$ cat config.mk
export PLATFORM = asap7
export DESIGN_NAME = varredura_displays_flat
export DESIGN_NICKNAME = d
export VERILOG_FILES = /design/src/rtl/varredura_displays_if.sv /design/src/rtl/varredura_displays.sv /design/src/flat_wrapper.sv
export SDC_FILE = /design/constraint.sdc
export NUM_CORES = 1
export LEC_CHECK = 0
export ABC_AREA = 1
export CORE_AREA = 1 1 10.4 10.6
export CORNER = TC
export DETAILED_ROUTE_END_ITERATION = 8
export DIE_AREA = 0 0 11.4 11.6
export DONT_BUFFER_PORTS = 1
export GPL_TIMING_DRIVEN = 0
export HOLD_SLACK_MARGIN = 6.0
export PLACE_DENSITY = 0.79
export SETUP_SLACK_MARGIN = 50.0
export SLEW_MARGIN = 20
export SYNTH_ARGS = -nofsm -noshare
export SYNTH_HDL_FRONTEND = slang
export SYNTH_SLANG_ARGS = --single-unit
$ cat constraint.sdc
# times in ps, capacitances in fF
create_clock -name clk -period 788 [get_ports clk]
set_clock_uncertainty 5 [all_clocks]
set_input_delay 39.4 -clock clk [delete_from_list [all_inputs] [get_ports clk]]
set_output_delay 39.4 -clock clk [all_outputs]
set_load 3 [all_outputs]
$ cat src/rtl/varredura_displays_if.sv
// varredura_displays_if: scan-control inputs and display-pin outputs of the 7-segment scanner
interface varredura_displays_if #(
  parameter int N_DIG = 4,
  parameter int SEG_W = 8
);
  localparam int CW = N_DIG > 1 ? $clog2(N_DIG) : 1;
  logic                   en;
  logic [N_DIG*SEG_W-1:0] digit_data;
  logic [N_DIG-1:0]       digit_mask;
  logic [N_DIG-1:0]       anodes;
  logic [SEG_W-1:0]       segs;
  logic [CW-1:0]          cur_digit;
  logic                   frame_start;
  modport master (output en, digit_data, digit_mask, input anodes, segs, cur_digit, frame_start);
  modport slave  (input en, digit_data, digit_mask, output anodes, segs, cur_digit, frame_start);
endinterface

$ cat src/rtl/varredura_displays.sv
// varredura_displays: time-multiplexed one-hot digit scanner with dwell, blank gap, skip mask and frame-atomic data
module varredura_displays #(
  parameter int N_DIG         = 4,
  parameter int SEG_W         = 8,
  parameter int DWELL         = 3,
  parameter int BLANK         = 1,
  parameter bit AN_ACTIVE_LOW = 1'b0
) (
  input  logic                clk,
  input  logic                rst_n,
  varredura_displays_if.slave bus
);
  localparam int CW    = N_DIG > 1 ? $clog2(N_DIG) : 1;
  localparam int MX    = DWELL > BLANK ? DWELL : BLANK;
  localparam int CNT_W = $clog2(MX + 1);
  localparam logic [1:0] S_IDLE = 2'd0, S_SHOW = 2'd1, S_GAP = 2'd2;
  localparam logic [N_DIG-1:0] AN_OFF = AN_ACTIVE_LOW ? {N_DIG{1'b1}} : {N_DIG{1'b0}};
  logic [1:0]             r_st;
  logic [CNT_W-1:0]       r_cnt;
  logic [CW-1:0]          r_cur;
  logic [N_DIG*SEG_W-1:0] r_shadow;
  logic [N_DIG-1:0]       r_an;
  logic [SEG_W-1:0]       r_segs;
  logic                   r_fs;
  logic                   w_low_ok, w_nxt_ok;
  logic [CW-1:0]          w_low, w_nxt;
  logic [N_DIG-1:0]       w_an_low, w_an_nxt;
  logic [SEG_W-1:0]       w_seg_low, w_seg_nxt;
  logic                   w_show_end, w_gap_end, w_adv, w_frame;
  // lowest unmasked digit overall and lowest unmasked digit above the current one
  always_comb begin
    w_low_ok = 1'b0;
    w_low    = '0;
    w_nxt_ok = 1'b0;
    w_nxt    = '0;
    for (int i = N_DIG - 1; i >= 0; i--) begin
      if (!bus.digit_mask[i]) begin
        w_low_ok = 1'b1;
        w_low    = CW'(i);
      end
      if (!bus.digit_mask[i] && CW'(i) > r_cur) begin
        w_nxt_ok = 1'b1;
        w_nxt    = CW'(i);
      end
    end
  end
  assign w_an_low   = AN_OFF ^ (N_DIG'(1) << w_low);
  assign w_an_nxt   = AN_OFF ^ (N_DIG'(1) << w_nxt);
  assign w_seg_low  = bus.digit_data[w_low*SEG_W +: SEG_W];
  assign w_seg_nxt  = r_shadow[w_nxt*SEG_W +: SEG_W];
  assign w_show_end = r_st == S_SHOW && r_cnt == CNT_W'(DWELL - 1);
  assign w_gap_end  = r_st == S_GAP && r_cnt == CNT_W'(BLANK - 1);
  assign w_adv      = bus.en && (w_gap_end || (w_show_end && BLANK == 0));
  // a frame begins either from idle or when an advance runs past the last unmasked digit
  assign w_frame    = w_low_ok && ((r_st == S_IDLE && bus.en) || (w_adv && !w_nxt_ok));
  // scan state machine: frame latch, digit advance, gap insertion and stop/blank
  always_ff @(posedge clk) begin
    if (!rst_n) begin
      r_st     <= S_IDLE;
      r_cnt    <= '0;
      r_cur    <= '0;
      r_shadow <= '0;
      r_an     <= AN_OFF;
      r_segs   <= '0;
      r_fs     <= 1'b0;
    end else begin
      r_fs <= w_frame;
      if (w_frame) begin
        r_st     <= S_SHOW;
        r_cnt    <= '0;
        r_cur    <= w_low;
        r_shadow <= bus.digit_data;
        r_an     <= w_an_low;
        r_segs   <= w_seg_low;
      end else if (w_adv && w_nxt_ok) begin
        r_st   <= S_SHOW;
        r_cnt  <= '0;
        r_cur  <= w_nxt;
        r_an   <= w_an_nxt;
        r_segs <= w_seg_nxt;
      end else if (!bus.en || w_adv || w_show_end) begin
        r_st   <= (bus.en && !w_adv) ? S_GAP : S_IDLE;
        r_cnt  <= '0;
        r_an   <= AN_OFF;
        r_segs <= '0;
      end else if (r_st != S_IDLE) begin
        r_cnt <= r_cnt + 1'b1;
      end
    end
  end
  assign bus.anodes      = r_an;
  assign bus.segs        = r_segs;
  assign bus.cur_digit   = r_cur;
  assign bus.frame_start = r_fs;
endmodule

$ cat src/flat_wrapper.sv
// flat-port wrapper written by rule: the top's interface ports become plain ports
module varredura_displays_flat 
#(
  parameter int N_DIG         = 4,
  parameter int SEG_W         = 8,
  parameter int DWELL         = 3,
  parameter int BLANK         = 1,
  parameter bit AN_ACTIVE_LOW = 1'b0
)
  (clk, rst_n, bus_en, bus_digit_data, bus_digit_mask, bus_anodes, bus_segs, bus_cur_digit, bus_frame_start);
  varredura_displays_if #(.N_DIG(N_DIG), .SEG_W(SEG_W)) bus_i ();
  input  logic clk;
  input  logic rst_n;
  input wire logic [$bits(bus_i.en)-1:0] bus_en;
  input wire logic [$bits(bus_i.digit_data)-1:0] bus_digit_data;
  input wire logic [$bits(bus_i.digit_mask)-1:0] bus_digit_mask;
  output wire logic [$bits(bus_i.anodes)-1:0] bus_anodes;
  output wire logic [$bits(bus_i.segs)-1:0] bus_segs;
  output wire logic [$bits(bus_i.cur_digit)-1:0] bus_cur_digit;
  output wire logic [$bits(bus_i.frame_start)-1:0] bus_frame_start;
  assign bus_i.en = bus_en;
  assign bus_i.digit_data = bus_digit_data;
  assign bus_i.digit_mask = bus_digit_mask;
  assign bus_anodes = bus_i.anodes;
  assign bus_segs = bus_i.segs;
  assign bus_cur_digit = bus_i.cur_digit;
  assign bus_frame_start = bus_i.frame_start;
  varredura_displays #(.N_DIG(N_DIG), .SEG_W(SEG_W), .DWELL(DWELL), .BLANK(BLANK), .AN_ACTIVE_LOW(AN_ACTIVE_LOW)) u_core (.clk(clk), .rst_n(rst_n), .bus(bus_i));
endmodule
**Yosys cells after proc, flatten, opt, wreduce, memory -nomap -nowiden**

Cells that the tools add are included.

- Flip-flop bits (word level): 51
- Bits in latches: 0
- Memory bits (writable): 0
- Bits in read-only memories: 0
- Input bits: 39
- Output and inout port bits: 15
- Logic and storage cells: 73
- Memories: 0

- $add $sub $neg: 1
- Multiply operators: 0
- Divide/modulo/power cells: 0
- Order comparisons: 3
- Eq/ne operators: 3
- Shift-type cells: 4
- Muxes and demuxes: 26
- Bitwise gates (word level): 1
- Reductions and logical operators: 27

Operator list:

| kind | count |
|---|---|
| $shiftx 32x6->8 | 2 |
| $mux 8 | 3 |
| $mux 2 | 10 |
| $mux 4 | 3 |
| $logic_and 1x1->1 | 11 |
| $mux 1 | 10 |
| $shl 1x2->4 const A | 2 |
| $logic_not 1->1 | 6 |
| $eq 2x2->1 const B | 2 |
| $gt 2x2->1 const A | 2 |
| $logic_not 2->1 | 2 |
| $reduce_bool 2->1 | 2 |
| $reduce_or 4->1 | 1 |
| $logic_or 1x1->1 | 3 |
| $reduce_bool 3->1 | 1 |
| $reduce_or 3->1 | 1 |
| $add 2x1->2 const B | 1 |
| $eq 2x1->1 const B | 1 |
| $gt 1x2->1 const A | 1 |
| $not 1->1 | 1 |

**Logic depth before layout (Yosys ltp)**

Gate-level depths: netlist (run 1).

- Depth in word-level cells: 10
- Mapped depth: 11
- Gate-level depth less buffers: 8

**Least setup slack after synthesis (run 1)**

OpenSTA, ideal clock, no wires.

- Path kind: register -> register
- Start: register u_core.r_st[0]
- End: register u_core.r_cnt[0]
- Library setup time: 20.5 ps
- Arrival: 257.2 ps
- Data required time: 762.5 ps
- Slack: 505.4 ps
- Stages on the path, launching flop included: 8
- Buffers on the path: 1
- Period minus slack after synthesis: 282.6 ps
- Cells stage by stage: DFFHQNx1 > INVx4 > NOR2x2 > NAND3x2 > OAI21x1 > AOI21x1 > BUFx6f > AND4x2

- Cells in the longest elaborated chain, start to end: 7
- Elaborated cells on any way between the ends: 15
- Classes of those cells: 2 x eq/ne; 13 x reduce/logical

Ends and longest elaborated chain:

| what | line | text |
|---|---|---|
| from (decl) | varredura_displays.sv:18 | `logic [1:0] r_st;` |
| from (signal assigned) | varredura_displays.sv:82 | `r_st <= (bus.en && !w_adv) ? S_GAP : S_IDLE;` |
| $eq 2x2->1 | varredura_displays.sv:52 | `assign w_gap_end = r_st == S_GAP && r_cnt == CNT_W'(BLANK - 1);` |
| $logic_and 1x1->1 | varredura_displays.sv:52 |  |
| $logic_and 1x1->1 | varredura_displays.sv:53 | `assign w_adv = bus.en && (w_gap_end \|\| (w_show_end && BLANK == 0));` |
| $logic_and 1x1->1 | varredura_displays.sv:55 | `assign w_frame = w_low_ok && ((r_st == S_IDLE && bus.en) \|\| (w_adv && !w_nxt_ok));` |
| $logic_or 1x1->1 | varredura_displays.sv:55 |  |
| $logic_and 1x1->1 | varredura_displays.sv:55 |  |
| $reduce_or 4->1 (no line) | - |  |
| to (signal assigned) | varredura_displays.sv:87 | `r_cnt <= r_cnt + 1'b1;` |
| to (decl) | varredura_displays.sv:19 | `logic [CNT_W-1:0] r_cnt;` |

Parallel ways exist; a longest one is shown, timed or not.
A chain may end at the register's enable or synchronous reset.

**Worst setup path after layout (run 1)**

- Start: register u_core.r_st[0]
- End: register u_core.r_shadow[12]

- Cells in the longest elaborated chain, start to end: 6
- Elaborated cells on any way between the ends: 8
- Classes of those cells: 1 x eq/ne; 7 x reduce/logical

Ends and longest elaborated chain:

| what | line | text |
|---|---|---|
| $eq 2x2->1 | varredura_displays.sv:52 |  |
| $logic_and 1x1->1 | varredura_displays.sv:52 |  |
| $logic_and 1x1->1 | varredura_displays.sv:53 |  |
| $logic_and 1x1->1 | varredura_displays.sv:55 |  |
| $logic_or 1x1->1 * | varredura_displays.sv:55 |  |
| $logic_and 1x1->1 * | varredura_displays.sv:55 |  |
| to (signal assigned) | varredura_displays.sv:72 | `r_shadow <= bus.digit_data;` |
| to (decl) | varredura_displays.sv:21 | `logic [N_DIG*SEG_W-1:0] r_shadow;` |

Mark *: on every way between the ends. The rest lies on a longest branch, timed or not.

==> results of run 1 <==
-- power breakdown --
part           total, mW  leakage [nW]  switching [mW]  internal [mW]
clock             0.0495          1.33          0.0258         0.0236
sequential        0.0869          11.5         0.00383         0.0831
combinational     0.0630          34.1          0.0355         0.0274
total              0.199          46.9          0.0652          0.134
-- through the flow --
stage / utilization (%) / setup WS [ps] / cell area, sq um / hold slack (ps)
finish: 67.20 / 463.0 / 59.33 / 8.122
global route: 67.20 / 453.1 / 59.33 / 6.087
CTS: 65.71 / 466.9 / 58.01 / 6.083
detailed placement: 57.77 / 485.0 / 51.00 / 43.61
global placement: 57.77 / 488.1 / 51.00 / 43.28
floorplan: - / 505.4 / 48.96 / 42.81
-- synth_stat cells, types with 16 or more instances --
master    count
NOR2x1       25
AND2x2       21
OA21x2       23
AOI211x1     19
BUFx2        16
AOI21x1      68
OAI21x1      46
DFFHQNx1     51
AND3x1       18
NAND2x1      24
INVx1        50
-- layer usage --
layer / vias to the layer above / GRT usage, % / wire [um]
M3: 265 / 22.00 / 553
M7: - / 0 / 0
M6: 0 / 0 / 0
M5: 0 / 1.963 / 33
M2: 1994 / 23.66 / 387
M1: 1527 / - / -
M4: 37 / 3.015 / 150
-- cell families (layout without fill, tap and decap cells) --
logic type,Yosys count,after routing,synth area share [%]
AO/OA/AOI/OAI,157,157,38.92
AND/OR/NAND/NOR,103,103,19.89
XOR/XNOR,1,1,0.3276
buffers and inverters,84,192,10.48
flip-flops,51,51,30.38
-- worst max-delay path by stage --
stage / cells after the start / to / slack, ps / startpoint
after global routing: 9 / u_core.r_shadow[6]$_SDFFE_PN0P_ / 453 / u_core.r_st[0]$_SDFFE_PN0P_
final: 9 / u_core.r_shadow[12]$_SDFFE_PN0P_ / 463 / u_core.r_st[0]$_SDFFE_PN0P_
after CTS: 9 / u_core.r_shadow[11]$_SDFFE_PN0P_ / 467 / u_core.r_st[0]$_SDFFE_PN0P_
after floorplan: 7 / u_core.r_cnt[0]$_SDFFE_PP0P_ / 505 / u_core.r_st[0]$_SDFFE_PN0P_
after detailed placement: 7 / u_core.r_cnt[0]$_SDFFE_PP0P_ / 485 / u_core.r_st[0]$_SDFFE_PN0P_
after global placement: 7 / u_core.r_cnt[0]$_SDFFE_PP0P_ / 488 / u_core.r_st[0]$_SDFFE_PN0P_
-- sequential cells by signal, indices dropped and copies added, names as in the netlist --
register                flops
u_core.bus.anodes           4
u_core.bus.cur_digit        2
u_core.bus.frame_start      1
u_core.bus.segs             8
u_core.r_cnt                2
u_core.r_shadow            32
u_core.r_st                 2
-- critical path: stages, from the launching register on --
cell      delay, ps
DFFHQNx1         75
INVx4            18
NOR2x2           17
NAND3x2          28
OAI21x1          30
NAND2x2          25
BUFx6f           27
BUFx2            36
OA21x2           29
BUFx2            18
-- layout make-up --
class / instances / area (sq um) / area share [%]
multi-input combinational: 261 / 28.96 / 48.81
sequential: 51 / 14.87 / 25.07
timing repair buffer: 100 / 7.290 / 12.29
inverter: 57 / 2.654 / 4.473
buffer: 27 / 2.479 / 4.178
tap: 70 / 2.041 / 3.441
clock buffer: 8 / 1.035 / 1.745
==> run summary, run 1 <==
Static timing analysis puts the maximum clock frequency at 3077 MHz. In this run, synthesis produced a sequential element count of 51. The width of the chip was 11.40 um; the count of endpoints failing setup in the final report was 0. Among all flip-flop cells after synthesis, the most frequent one is DFFHQNx1.

The share of synthesized registers carrying an async set or reset came out at 0%. Type of element launching the critical path: a register. After synthesis, the netlist uses 28 different library cells. The number of nets handed over by synthesis was 435.

For the pin count of the biggest net entering global routing, the log shows 16. For the finished layout, the period the worst path requires is 325.0 ps. The wire length of the first global-routing pass was 1790 um; the worst path required time was 832 ps. The ratio of total power to cell area is 3360 nW/um^2, and the setup fix buffers added after clock tree synthesis is 0. In this run the worst hold path is classified as in -> reg. The mean number of vias per cell is 6.660, and the relative slew slack is 71.93%.

Global routing used 10.48% of the available tracks. The area added between synthesis and finish was 21.17%. In this run the critical register-to-register path is launched from u_core.r_st[0]$_SDFFE_PN0P_. The repair_antennas step left the layout with diodes totalling 0. Summing internal, switching and leakage power gives 0.1994 mW. The number of nets in the layout is 542, and the via count is 3823.

The number of clock buffers added by TritonCTS is 5. For the routed wire length, the log shows 1124 um. The effective utilization at floorplan was 55.46%. The clock reaches the later pin of the worst-skew pair after 60 ps. The DRC violation count after routing was 0; the reg2reg setup slack was 463 ps. The synthesized area divided by synthesized cell count was 0.1236 sq um. In this run the worst path has a maximum fanout of 10. During placement, the flow inserted port buffers numbering 0.

The run gives 1 as the Yosys warning count. After the first detailed-routing iteration, the DRC count stood at 63. The total area inside the core boundary comes to 88.28 sq um. The flow ran to the end, and the final reports show no timing, DRC or antenna violations.

Area fraction of the dominant cell type after synthesis: 30.38%. After synthesis, flip-flops and latches occupy 30.38% of the total area. Maximum VDD drop: 1.269 mV. The worst setup path is captured at a register. The mapped netlist covers 48.96 sq um. The capture endpoint of the worst hold path is u_core.r_shadow[6]$_SDFFE_PN0P_.

The biggest area contributor in the post-synthesis netlist is DFFHQNx1. The cell depth of the worst hold path was 3; the number of standard cells in the final layout excluding fillers was 574. The run gives 4 as the number of search-and-repair iterations in the first detailed-routing pass. Including well taps, the total number of placed cells is 466.

Critical path class: reg -> reg. The number of global-route vias before repair was 3684; the number of buffers on the longest clock path was 2. The library cell used most frequently in the layout, excluding fill and tap cells, is BUFx2. Setup repair after global routing left no endpoint under its margin. Clock tree root buffer cell: BUFx2.

Sorting the synthesized cells by area gives the leading types as DFFHQNx1, AOI21x1, OAI21x1, AOI211x1, OA21x2. After clock tree synthesis, the clock-pin slew on the worst setup and hold paths is 50 ps. For the max-slew violation total from the final report, the log shows 0. Dividing the detail-routed wire length by the instance count gives 1.958 um.

The pin slew with the least headroom to its limit was 89.84 ps; the count of H-tree levels built during CTS was 2. The run gives 795.4 um as the detailed placement HPWL. For the worst setup path, the data arrival time is 369 ps.

Synthesis produced a netlist whose cell count is 396. The die covers 132.2 sq um. The worst register-to-register path ends at u_core.r_shadow[12]$_SDFFE_PN0P_. The filler cells instantiated in the layout total 451. Aggregate negative setup slack: 0 ps.

The initialized floorplan defines 35 standard-cell rows. The total of max-cap violations was 0; the fraction of layout cells with a size suffix above 1 was 38.69%. Hold path startpoint: bus_digit_data[6].

For this design the static power due to leakage is 46.88 nW. TritonCTS built the clock tree. The floorplan die height was 11.60 um; the count of final hold-check violations was 0.

After clock tree synthesis, the repair step resized 0 gates. The number of cells on the worst reg-to-reg path is 9. The final global-route overflow total is 0, and the number of I/O pins is 54. The final critical path takes up 41.24% of the cycle.

For the number of clock sinks, the log shows 51. For the number of nets still failing antenna checks after routing, the log shows 0. The final RePlAce weighted congestion is 0.5925, and the count of hold-fix buffers inserted at cts is 82.

In the layout the commonest cells are BUFx2, AOI21x1, DFFHQNx1.
Power figures use the tool's default switching activity.
==> inputs of run 2 (changes only) <==
--- a/config.mk
+++ b/config.mk
@@ -5,15 +5,15 @@
 export SDC_FILE = /design/constraint.sdc
 export NUM_CORES = 1
 export LEC_CHECK = 0
-export ABC_AREA = 1
-export CORE_AREA = 1 1 10.4 10.6
+export ABC_AREA = 0
+export CORE_AREA = 1 1 10 10.2
 export CORNER = TC
 export DETAILED_ROUTE_END_ITERATION = 8
-export DIE_AREA = 0 0 11.4 11.6
+export DIE_AREA = 0 0 11 11.2
 export DONT_BUFFER_PORTS = 1
 export GPL_TIMING_DRIVEN = 0
 export HOLD_SLACK_MARGIN = 6.0
-export PLACE_DENSITY = 0.79
+export PLACE_DENSITY = 0.82
 export SETUP_SLACK_MARGIN = 50.0
 export SLEW_MARGIN = 20
 export SYNTH_ARGS = -nofsm -noshare
==> constraint.sdc (replaced) <==
# times in ps, capacitances in fF
create_clock -name clk -period 280 [get_ports clk]
set_clock_uncertainty 5 [all_clocks]
set_input_delay 14 -clock clk [delete_from_list [all_inputs] [get_ports clk]]
set_output_delay 14 -clock clk [all_outputs]
set_load 3 [all_outputs]
==> run summary, run 2 <==
The flow ran to the end, but the final reports show violations. The final reports fail on negative setup slack. The switching power is 0.1710 mW (+160%). The run gives 53.74 nW (+15%) as the leakage power. TritonCTS built the clock tree. The startpoint identified for the worst register-to-register timing path is u_core.r_st[0]$_SDFFE_PN0P_.

The maximum clock rate was 3365 MHz (+9.3%); the effective utilization at floorplan was 56.41% (+0.95 points). The relative slew slack was 75.60% (+3.7 points); the maximum fanout count along the critical path was 8 (-2). The pin slew with the least headroom to its limit is 78.09 ps (-11.75 ps), and the number of antenna repair diodes is 0 (unchanged). The worst setup path is launched from a register. DRC violation count after routing: 0 (unchanged).

Cell with the largest stage delay on the worst path: DFFHQNx1. The most used flip-flop cell after synthesis is DFFHQNx1. For the number of I/O pins, the log shows 54 (unchanged).

For the number of buffers inserted during clock tree synthesis, the log shows 5 (unchanged). The run gives 4403 (+15%) as the via count. For the wire length of the first global-routing pass, the log shows 1926 um (+7.6%). The routed wire length is 1321 um (+18%), and the shortest clock period the worst path allows after layout is 297.2 ps (-27.79 ps). The cell seen most often among critical-path stages was BUFx6f. The logic gate share of total power was 35.3% (+3.7 points); the area added between synthesis and finish was 35.28%. Area fraction in and, or, nand and nor cells after synthesis: 23.82% (+3.9 points). For the site row count, the log shows 33 (-5.7%).

The worst reg-to-reg path cell count works out to 8 (-1). The worst hold slack was 7.061 ps (-1.061 ps); the clock transition at the registers of the reported paths was 50 ps (about the same). The number of flip-flops under the largest register name works out to 32 (unchanged).

After synthesis, the most frequently instantiated cells are DFFHQNx1, OA211x2, NAND2x1. The logs give 79.87 sq um (-9.5%) for the core outline area and 12.33% (+1.8 points) for the global routing usage summed across all routing layers. The register with the most flip-flops in the final layout is u_core.r_shadow. The number of DRC markers in iteration 0 is 191 (+200%), and the aggregate negative setup slack is -491.6 ps (-491.6 ps). In this run the most critical hold path is launched from rst_n. Complex-gate fraction of the synthesized area: 35.57% (-3.4 points). Final global-route overflow total: 0 (unchanged).

The path type of the worst min-delay path is in -> reg. Among cell families on the critical path, the largest total delay comes from compound AO/OA/AOI/OAI gates. The tree is rooted in a BUFx2.

The number of global-route vias before repair was 3844 (+4.3%). The total buffers and inverters traversed by the critical path was 2 (-2). The floorplan die height came out at 11.20 um (-3.4%). The final RePlAce weighted congestion was 0.5943 (+0.30%). The wire length per cell after detailed routing is 2.285 um (+17%). Synthesized-area fraction occupied by adder cells: 0% (unchanged).

The most common library cell in the layout ignoring fill and taps is BUFx2. The fraction of synthesized cell area in xor and xnor cells was 0.7120% (+0.38 points); the biggest cell delay along the critical path was 62 ps (-13 ps). The internal power contribution came out at 0.3691 mW (+180%).

The top cell types in the final layout, fill and taps aside, are BUFx2, DFFHQNx1, OA211x2. For the final critical-path setup slack, the log shows -17.20 ps (-480.2 ps). The capture endpoint of the worst hold path is u_core.bus.segs[0]$_SDFFE_PN0P_. The share of synthesized registers carrying an async set or reset is 0% (unchanged), and the ratio of total power to cell area is 8862 nW/um^2 (+160%). The number of nets in the layout is 550 (+1.5%), and the pin count of the biggest net entering global routing is 16 (unchanged). The logs give 0 (unchanged) for the count of final hold-check violations and 0 (unchanged) for the number of nets still failing antenna checks after routing.

Of all cell types, the one taking the most synthesized area is DFFHQNx1. The logs give 45.05 sq um (-8.0%) for the netlist area before placement and 792.1 um (-0.41%) for the detailed placement HPWL. The endpoint identified for the worst register-to-register timing path is u_core.bus.segs[4]$_SDFFE_PN0P_. Among all cell types in the netlist, the one instantiated most often is DFFHQNx1.

Number of buffers on the longest clock path: 2 (unchanged). Endpoint arrival time on the critical path: 343 ps (-26 ps). The mean number of vias per cell came out at 7.618 (+14%). The critical path class is reg -> reg. The run gives 33.01% (+2.6 points) as the portion of the post-synthesis area used by sequential elements. The run gives 51 (unchanged) as the number of clock sinks. After synthesis, the largest family of logic cells by area is compound AO/OA/AOI/OAI gates. The worst setup path is captured at a register. The max-slew violation total from the final report is 0 (unchanged), and the cell depth of the worst hold path is 3 (unchanged).

The count of H-tree levels built during CTS is 2 (unchanged). The source-to-sink clock delay at the later pin of the worst-skew pair is 60 ps (about the same), and the number of storage elements in the synthesis netlist is 51 (unchanged). Synthesized netlist cell count: 354 (-11%).

The tools report the number of library cell types mapped by synthesis as 31 (+11%). The quantity of I/O buffers inserted on ports came out at 0 (unchanged). The total of max-cap violations is 0 (unchanged).

Sorting the synthesized cells by area gives the leading types as DFFHQNx1, OA211x2, NAND2x1, AND3x1, AO21x1. The die area is 123.2 sq um (-6.8%), and the count of endpoints failing setup in the final report is 46 (+46). The area fraction of the dominant cell type after synthesis is 33.01% (+2.6 points). The logs give 45.5% (+1.9 points) for the sequential fraction of design power and 6 (+2) for the number of search-and-repair iterations in the first detailed-routing pass.

The logs give 393 (-9.7%) for the post-synthesis net count and 2.997 mV (+140%) for the maximum VDD drop. Ratio of final minimum period to clock period: 106.1% (+65 points). Setup repair after global routing could not meet its margin everywhere.

The switching power as a share of total power was 31.66% (-1.1 points). The tools report the worst path required time as 326 ps (-506 ps). The synthesized area divided by synthesized cell count came out at 0.1273 sq um (+2.9%). The tools report the portion of total power attributed to the clock network as 19.2% (-5.6 points). The tools report the filler cell count in the final layout as 341 (-24%). The fraction of layout cells with a size suffix above 1 was 57.23% (+19 points).

The run gives 1 (unchanged) as the Yosys warning count. The critical path goes through BUFx6f, NAND2x2, OR4x1, AOI221x1, OR2x2, BUFx6f, OA211x2, OA31x2. The run gives -17 ps (-480 ps) as the reg2reg setup slack. The width of the chip works out to 11 um (-3.5%).
run 2: final cells by class:
| class | instances | area [sq um] | share of cell area, % |
|---|---|---|---|
| clock buffers | 7 | 0.5540 | 0.9091 |
| repair buffers | 149 | 11.68 | 19.16 |
| inverters | 22 | 0.9914 | 1.627 |
| plain buffers | 26 | 3.208 | 5.263 |
| multi-input cells | 256 | 27.61 | 45.31 |
| well taps | 66 | 1.925 | 3.158 |
| clock inverters | 1 | 0.1021 | 0.1675 |
| flip-flops and latches | 51 | 14.87 | 24.40 |
run 2: repair_timing:
action,CTS,global route
pin swaps,7,18
cloned,4,2
hold buffers,101,20
setup endpoints to repair,49,50
hold endpoints to repair,51,15
gates resized for setup,29,7
setup buffers,12,11
run 2: per-layer routing:
metal	up-vias	track usage (%)	wire [um]
M7	-	0	0
M6	0	0	0
M5	0	3.022	55
M4	65	4.156	205
M3	468	25.37	640
M2	2268	27.23	419
M1	1602	-	-
run 2: tightest hold or removal path, cell delays in order:
cell,delay (ps)
BUFx2,20
BUFx2,31
OA31x2,30
run 2: worst max-delay path by stage:
stage	startpoint	cells past startpoint	to
3_3_place_gp	u_core.r_cnt[1]$_SDFFE_PP0P_	7	u_core.r_shadow[18]$_SDFFE_PN0P_
5_1_grt	u_core.r_st[0]$_SDFFE_PN0P_	8	u_core.r_shadow[11]$_SDFFE_PN0P_
4_1_cts	u_core.r_st[0]$_SDFFE_PN0P_	8	u_core.bus.segs[4]$_SDFFE_PN0P_
2_1_floorplan	u_core.r_cnt[1]$_SDFFE_PP0P_	7	u_core.r_shadow[25]$_SDFFE_PN0P_
3_5_place_dp	u_core.r_cnt[1]$_SDFFE_PP0P_	7	u_core.r_shadow[25]$_SDFFE_PN0P_
6_report	u_core.r_st[0]$_SDFFE_PN0P_	8	u_core.bus.segs[4]$_SDFFE_PN0P_
run 2: through the flow:
| step | power [mW] | instances | instance area [sq um] | util [%] | setup slack [ps] |
|---|---|---|---|---|---|
| 2_1_floorplan | 0.3734 | 354 | 45.55 | - | 1.265 |
| 3_3_place_gp | 0.3888 | 420 | 47.47 | 59.44 | -19.79 |
| 3_5_place_dp | 0.3898 | 420 | 47.47 | 59.44 | -19.70 |
| 4_1_cts | 0.5198 | 545 | 58.03 | 72.65 | -16.88 |
| 5_1_grt | 0.5495 | 578 | 60.94 | 76.31 | -21.21 |
| 6_report | 0.5401 | 578 | 60.94 | 76.31 | -17.20 |
run 2: kinds of logic after synthesis:
group / count (synthesis)
XOR/XNOR: 2
buffers and inverters: 48
AO/OA/AOI/OAI: 133
AND/OR/NAND/NOR: 120
flip-flops: 51
run 2: power groups by stage:
stage / combinational (mW) / sequential, mW / clock [mW]
2_1_floorplan: 0.120 / 0.253 / 0
3_3_place_gp: 0.134 / 0.255 / 0
3_5_place_dp: 0.135 / 0.255 / 0
4_1_cts: 0.173 / 0.245 / 0.101
5_1_grt: 0.195 / 0.247 / 0.107
6_report: 0.191 / 0.246 / 0.104
==> inputs of run 3 (changes only) <==
--- a/config.mk
+++ b/config.mk
@@ -5,11 +5,11 @@
 export SDC_FILE = /design/constraint.sdc
 export NUM_CORES = 1
 export LEC_CHECK = 0
-export ABC_AREA = 0
-export CORE_AREA = 1 1 10 10.2
+export ABC_AREA = 1
+export CORE_AREA = 1 1 10.4 10.6
 export CORNER = TC
 export DETAILED_ROUTE_END_ITERATION = 8
-export DIE_AREA = 0 0 11 11.2
+export DIE_AREA = 0 0 11.4 11.6
 export DONT_BUFFER_PORTS = 1
 export GPL_TIMING_DRIVEN = 0
 export HOLD_SLACK_MARGIN = 6.0
==> run summary, run 3 (same netlist as run 1, synthesis figures left out) <==
The wire length on M4 was 162 um (-21%); the worst reg-to-reg path cell count was 9 (+1). The pin slew with the least headroom to its limit came out at 73.73 ps (-4.356 ps). The run gives 660 (+14%) as the number of standard cells in the final layout excluding fillers. The startpoint identified for the worst hold timing path is bus_digit_mask[0]. For the number of antenna repair diodes, the log shows 0 (unchanged). The run gives 0 (unchanged) as the DRC violation count after routing. The aggregate negative setup slack was -5.376 ps (+486.3 ps). The checks that failed: negative setup slack.

The endpoint arrival time on the critical path is 323 ps (-20 ps), and the area added between synthesis and finish is 41.21%. Internal power contribution: 0.3774 mW (+2.3%). The mean number of vias per cell works out to 6.833 (-10%). Shortest clock period the worst path allows after layout: 282.6 ps (-14.62 ps). The number of buffers inserted during clock tree synthesis was 5 (unchanged). The run gives -3 ps (+15 ps) as the reg2reg setup slack. The run gives 11.46% (-0.88 points) as the global routing usage summed across all routing layers. The run gives 132.2 sq um (+7.3%) as the die area.

For the final critical-path setup slack, the log shows -2.578 ps (+14.62 ps). The quantity of I/O buffers inserted on ports came out at 0 (unchanged). The tools report the count of final hold-check violations as 0 (unchanged).

Register with the most flip-flops: u_core.r_shadow. The worst hold path belongs to the class in -> reg. STA classifies the critical path startpoint as a register. The total placed cells including tap cells was 466 (+11%); the M2 routed wirelength after detailed routing was 449 um (+7.2%). The number of nets still failing antenna checks after routing is 0 (unchanged), and the width of the chip is 11.40 um (+3.6%).

The detailed placement HPWL is 790.7 um (-0.18%), and the floorplan die height is 11.60 um (+3.6%). The logs give 4510 (+2.4%) for the via count and 735 um (+15%) for the wire length on M3. The most common library cell in the layout ignoring fill and taps is BUFx2. The run finished, with violations left. Number of global-route vias before repair: 3968 (+3.2%). The tools report the start of the worst register-to-register path as u_core.bus.cur_digit[1]$_SDFFE_PN0P_. The wire length of the first global-routing pass was 1949 um (+1.2%); the total of max-cap violations was 0 (unchanged).

The setup path with the least slack is of type reg -> reg. The number of DRC markers in iteration 0 came out at 78 (-59%). For the source-to-sink clock delay at the later pin of the worst-skew pair, the log shows 61 ps (about the same). The tree is rooted in a BUFx2.

The sequential fraction of design power came out at 42.0% (-3.5 points). For hold timing, the worst endpoint is u_core.bus.segs[6]$_SDFFE_PN0P_. The number of search-and-repair iterations in the first detailed-routing pass was 4 (-2). The pin count of the biggest net entering global routing is 16 (unchanged).

The logs give 54 (unchanged) for the number of I/O pins and 0 (unchanged) for the final global-route overflow total. The max-slew violation total from the final report was 0 (unchanged). Area taken by multi-input logic gates: 29.66 sq um (+7.4%). Setup repair after global routing could not meet its margin everywhere. The run gives 0.5623 (-5.4%) as the final RePlAce weighted congestion.

The number of clock sinks was 51 (unchanged). The switching power is 0.2054 mW (+20%). The worst setup path is captured at a register.

The logs give 3539 MHz (+5.2%) for the maximum clock rate and 76.96% (+1.4 points) for the relative slew slack. The ratio of total power to cell area works out to 8430 nW/um^2 (-4.9%). For the power after layout, the log shows 0.5828 mW (+7.9%). The worst hold slack is 8.574 ps (+1.512 ps), and the maximum VDD drop is 3.390 mV (+13%). The number of nets in the layout was 628 (+14%); the wire length per cell after detailed routing was 2.117 um (-7.4%).

The maximum fanout count along the critical path is 10 (+2). The portion of total power attributed to the clock network was 18.0% (-1.2 points). The ratio of final minimum period to clock period was 100.9% (-5.2 points); the fraction of layout cells with a size suffix above 1 was 50.17% (-7.1 points). Routed wire length: 1397 um (+5.8%). The leakage power is 59.40 nW (+11%), and the worst path required time is 321 ps (-5 ps). The tools report the count of H-tree levels built during CTS as 2 (unchanged).

In this run the critical register-to-register path is captured at u_core.bus.segs[5]$_SDFFE_PN0P_. Core outline area: 88.28 sq um (+11%). For the logic gate share of total power, the log shows 40.1% (+4.8 points). The combined flip-flop and latch cell area was 14.89 sq um (about the same). The filler cell count in the final layout is 331 (-2.9%), and the cell depth of the worst hold path is 6 (+3).

The site row count is 35 (+6.1%), and the clock transition at the registers of the reported paths is 51 ps (about the same). The number of flip-flops under the largest register name works out to 32 (unchanged). The count of endpoints failing setup in the final report is 4 (-91%), and the effective utilization at floorplan is 55.46% (-0.95 points). TritonCTS built the clock tree. Switching power as a share of total power: 35.24% (+3.6 points). In the layout the commonest cells are BUFx2, AOI21x1, DFFHQNx1. For the number of buffers on the longest clock path, the log shows 2 (unchanged).
-- run 3: power by group through the flow --
stage / Sequential [mW] / Combinational, mW / Clock [mW]
6_report: 0.245 / 0.234 / 0.105
5_1_grt: 0.245 / 0.241 / 0.109
4_1_cts: 0.244 / 0.203 / 0.103
3_5_place_dp: 0.254 / 0.154 / 0
3_3_place_gp: 0.254 / 0.153 / 0
2_1_floorplan: 0.253 / 0.139 / 0
-- run 3: timing repair --
action	in CTS	in global routing
resized for setup	26	14
cloned	6	2
pin swaps	31	16
hold buffers	101	48
endpoints found under the setup margin	51	51
hold endpoints to repair	46	35
setup buffers	16	13
-- run 3: cell type report --
cell class | count | area share, %
multi-input cells | 261 | 42.89
flip-flops and latches | 51 | 21.53
clock buffers | 7 | 0.8013
plain buffers | 27 | 5.588
well taps | 70 | 2.952
repair buffers | 186 | 22.18
clock inverters | 1 | 0.1476
inverters | 57 | 3.901
-- run 3: how the worst max path moves through the flow --
| stage | to | slack, ps | start |
|---|---|---|---|
| floorplan | u_core.r_cnt[0]$_SDFFE_PP0P_ | -2 | u_core.r_st[0]$_SDFFE_PN0P_ |
| global placement | u_core.r_cnt[0]$_SDFFE_PP0P_ | -19 | u_core.r_st[0]$_SDFFE_PN0P_ |
| detailed placement | u_core.r_cnt[0]$_SDFFE_PP0P_ | -20 | u_core.r_st[0]$_SDFFE_PN0P_ |
| CTS | u_core.bus.anodes[0]$_SDFFE_PN0P_ | -5 | u_core.bus.cur_digit[1]$_SDFFE_PN0P_ |
| global route | u_core.bus.segs[5]$_SDFFE_PN0P_ | -13 | u_core.bus.cur_digit[1]$_SDFFE_PN0P_ |
| finish | u_core.bus.segs[5]$_SDFFE_PN0P_ | -3 | u_core.bus.cur_digit[1]$_SDFFE_PN0P_ |
-- run 3: stage by stage --
stage	worst slack, ps	cell area (sq um)	utilization, %
global placement	-19.01	52.01	58.91
floorplan	-1.632	49.97	-
CTS	-4.828	63.48	71.91
finish	-2.578	69.14	78.32
global route	-13.34	69.14	78.32
detailed placement	-19.85	52.01	58.91
-- run 3: layer usage --
layer,share of wire (%),GRT usage (%)
M3,53,25.77
M5,3.5,2.399
M7,0,0
M4,12,3.311
M6,0,0
M2,32,23.66
-- run 3: worst max-delay path, stage by stage (launching register included) --
cell	delay, ps
DFFHQNx1	78
OAI21x1	28
NAND2x1	27
AND2x2	26
BUFx6f	24
BUFx12f	23
OAI21x1	14
NOR2x1	14
OAI21x1	13
AOI21x1	12
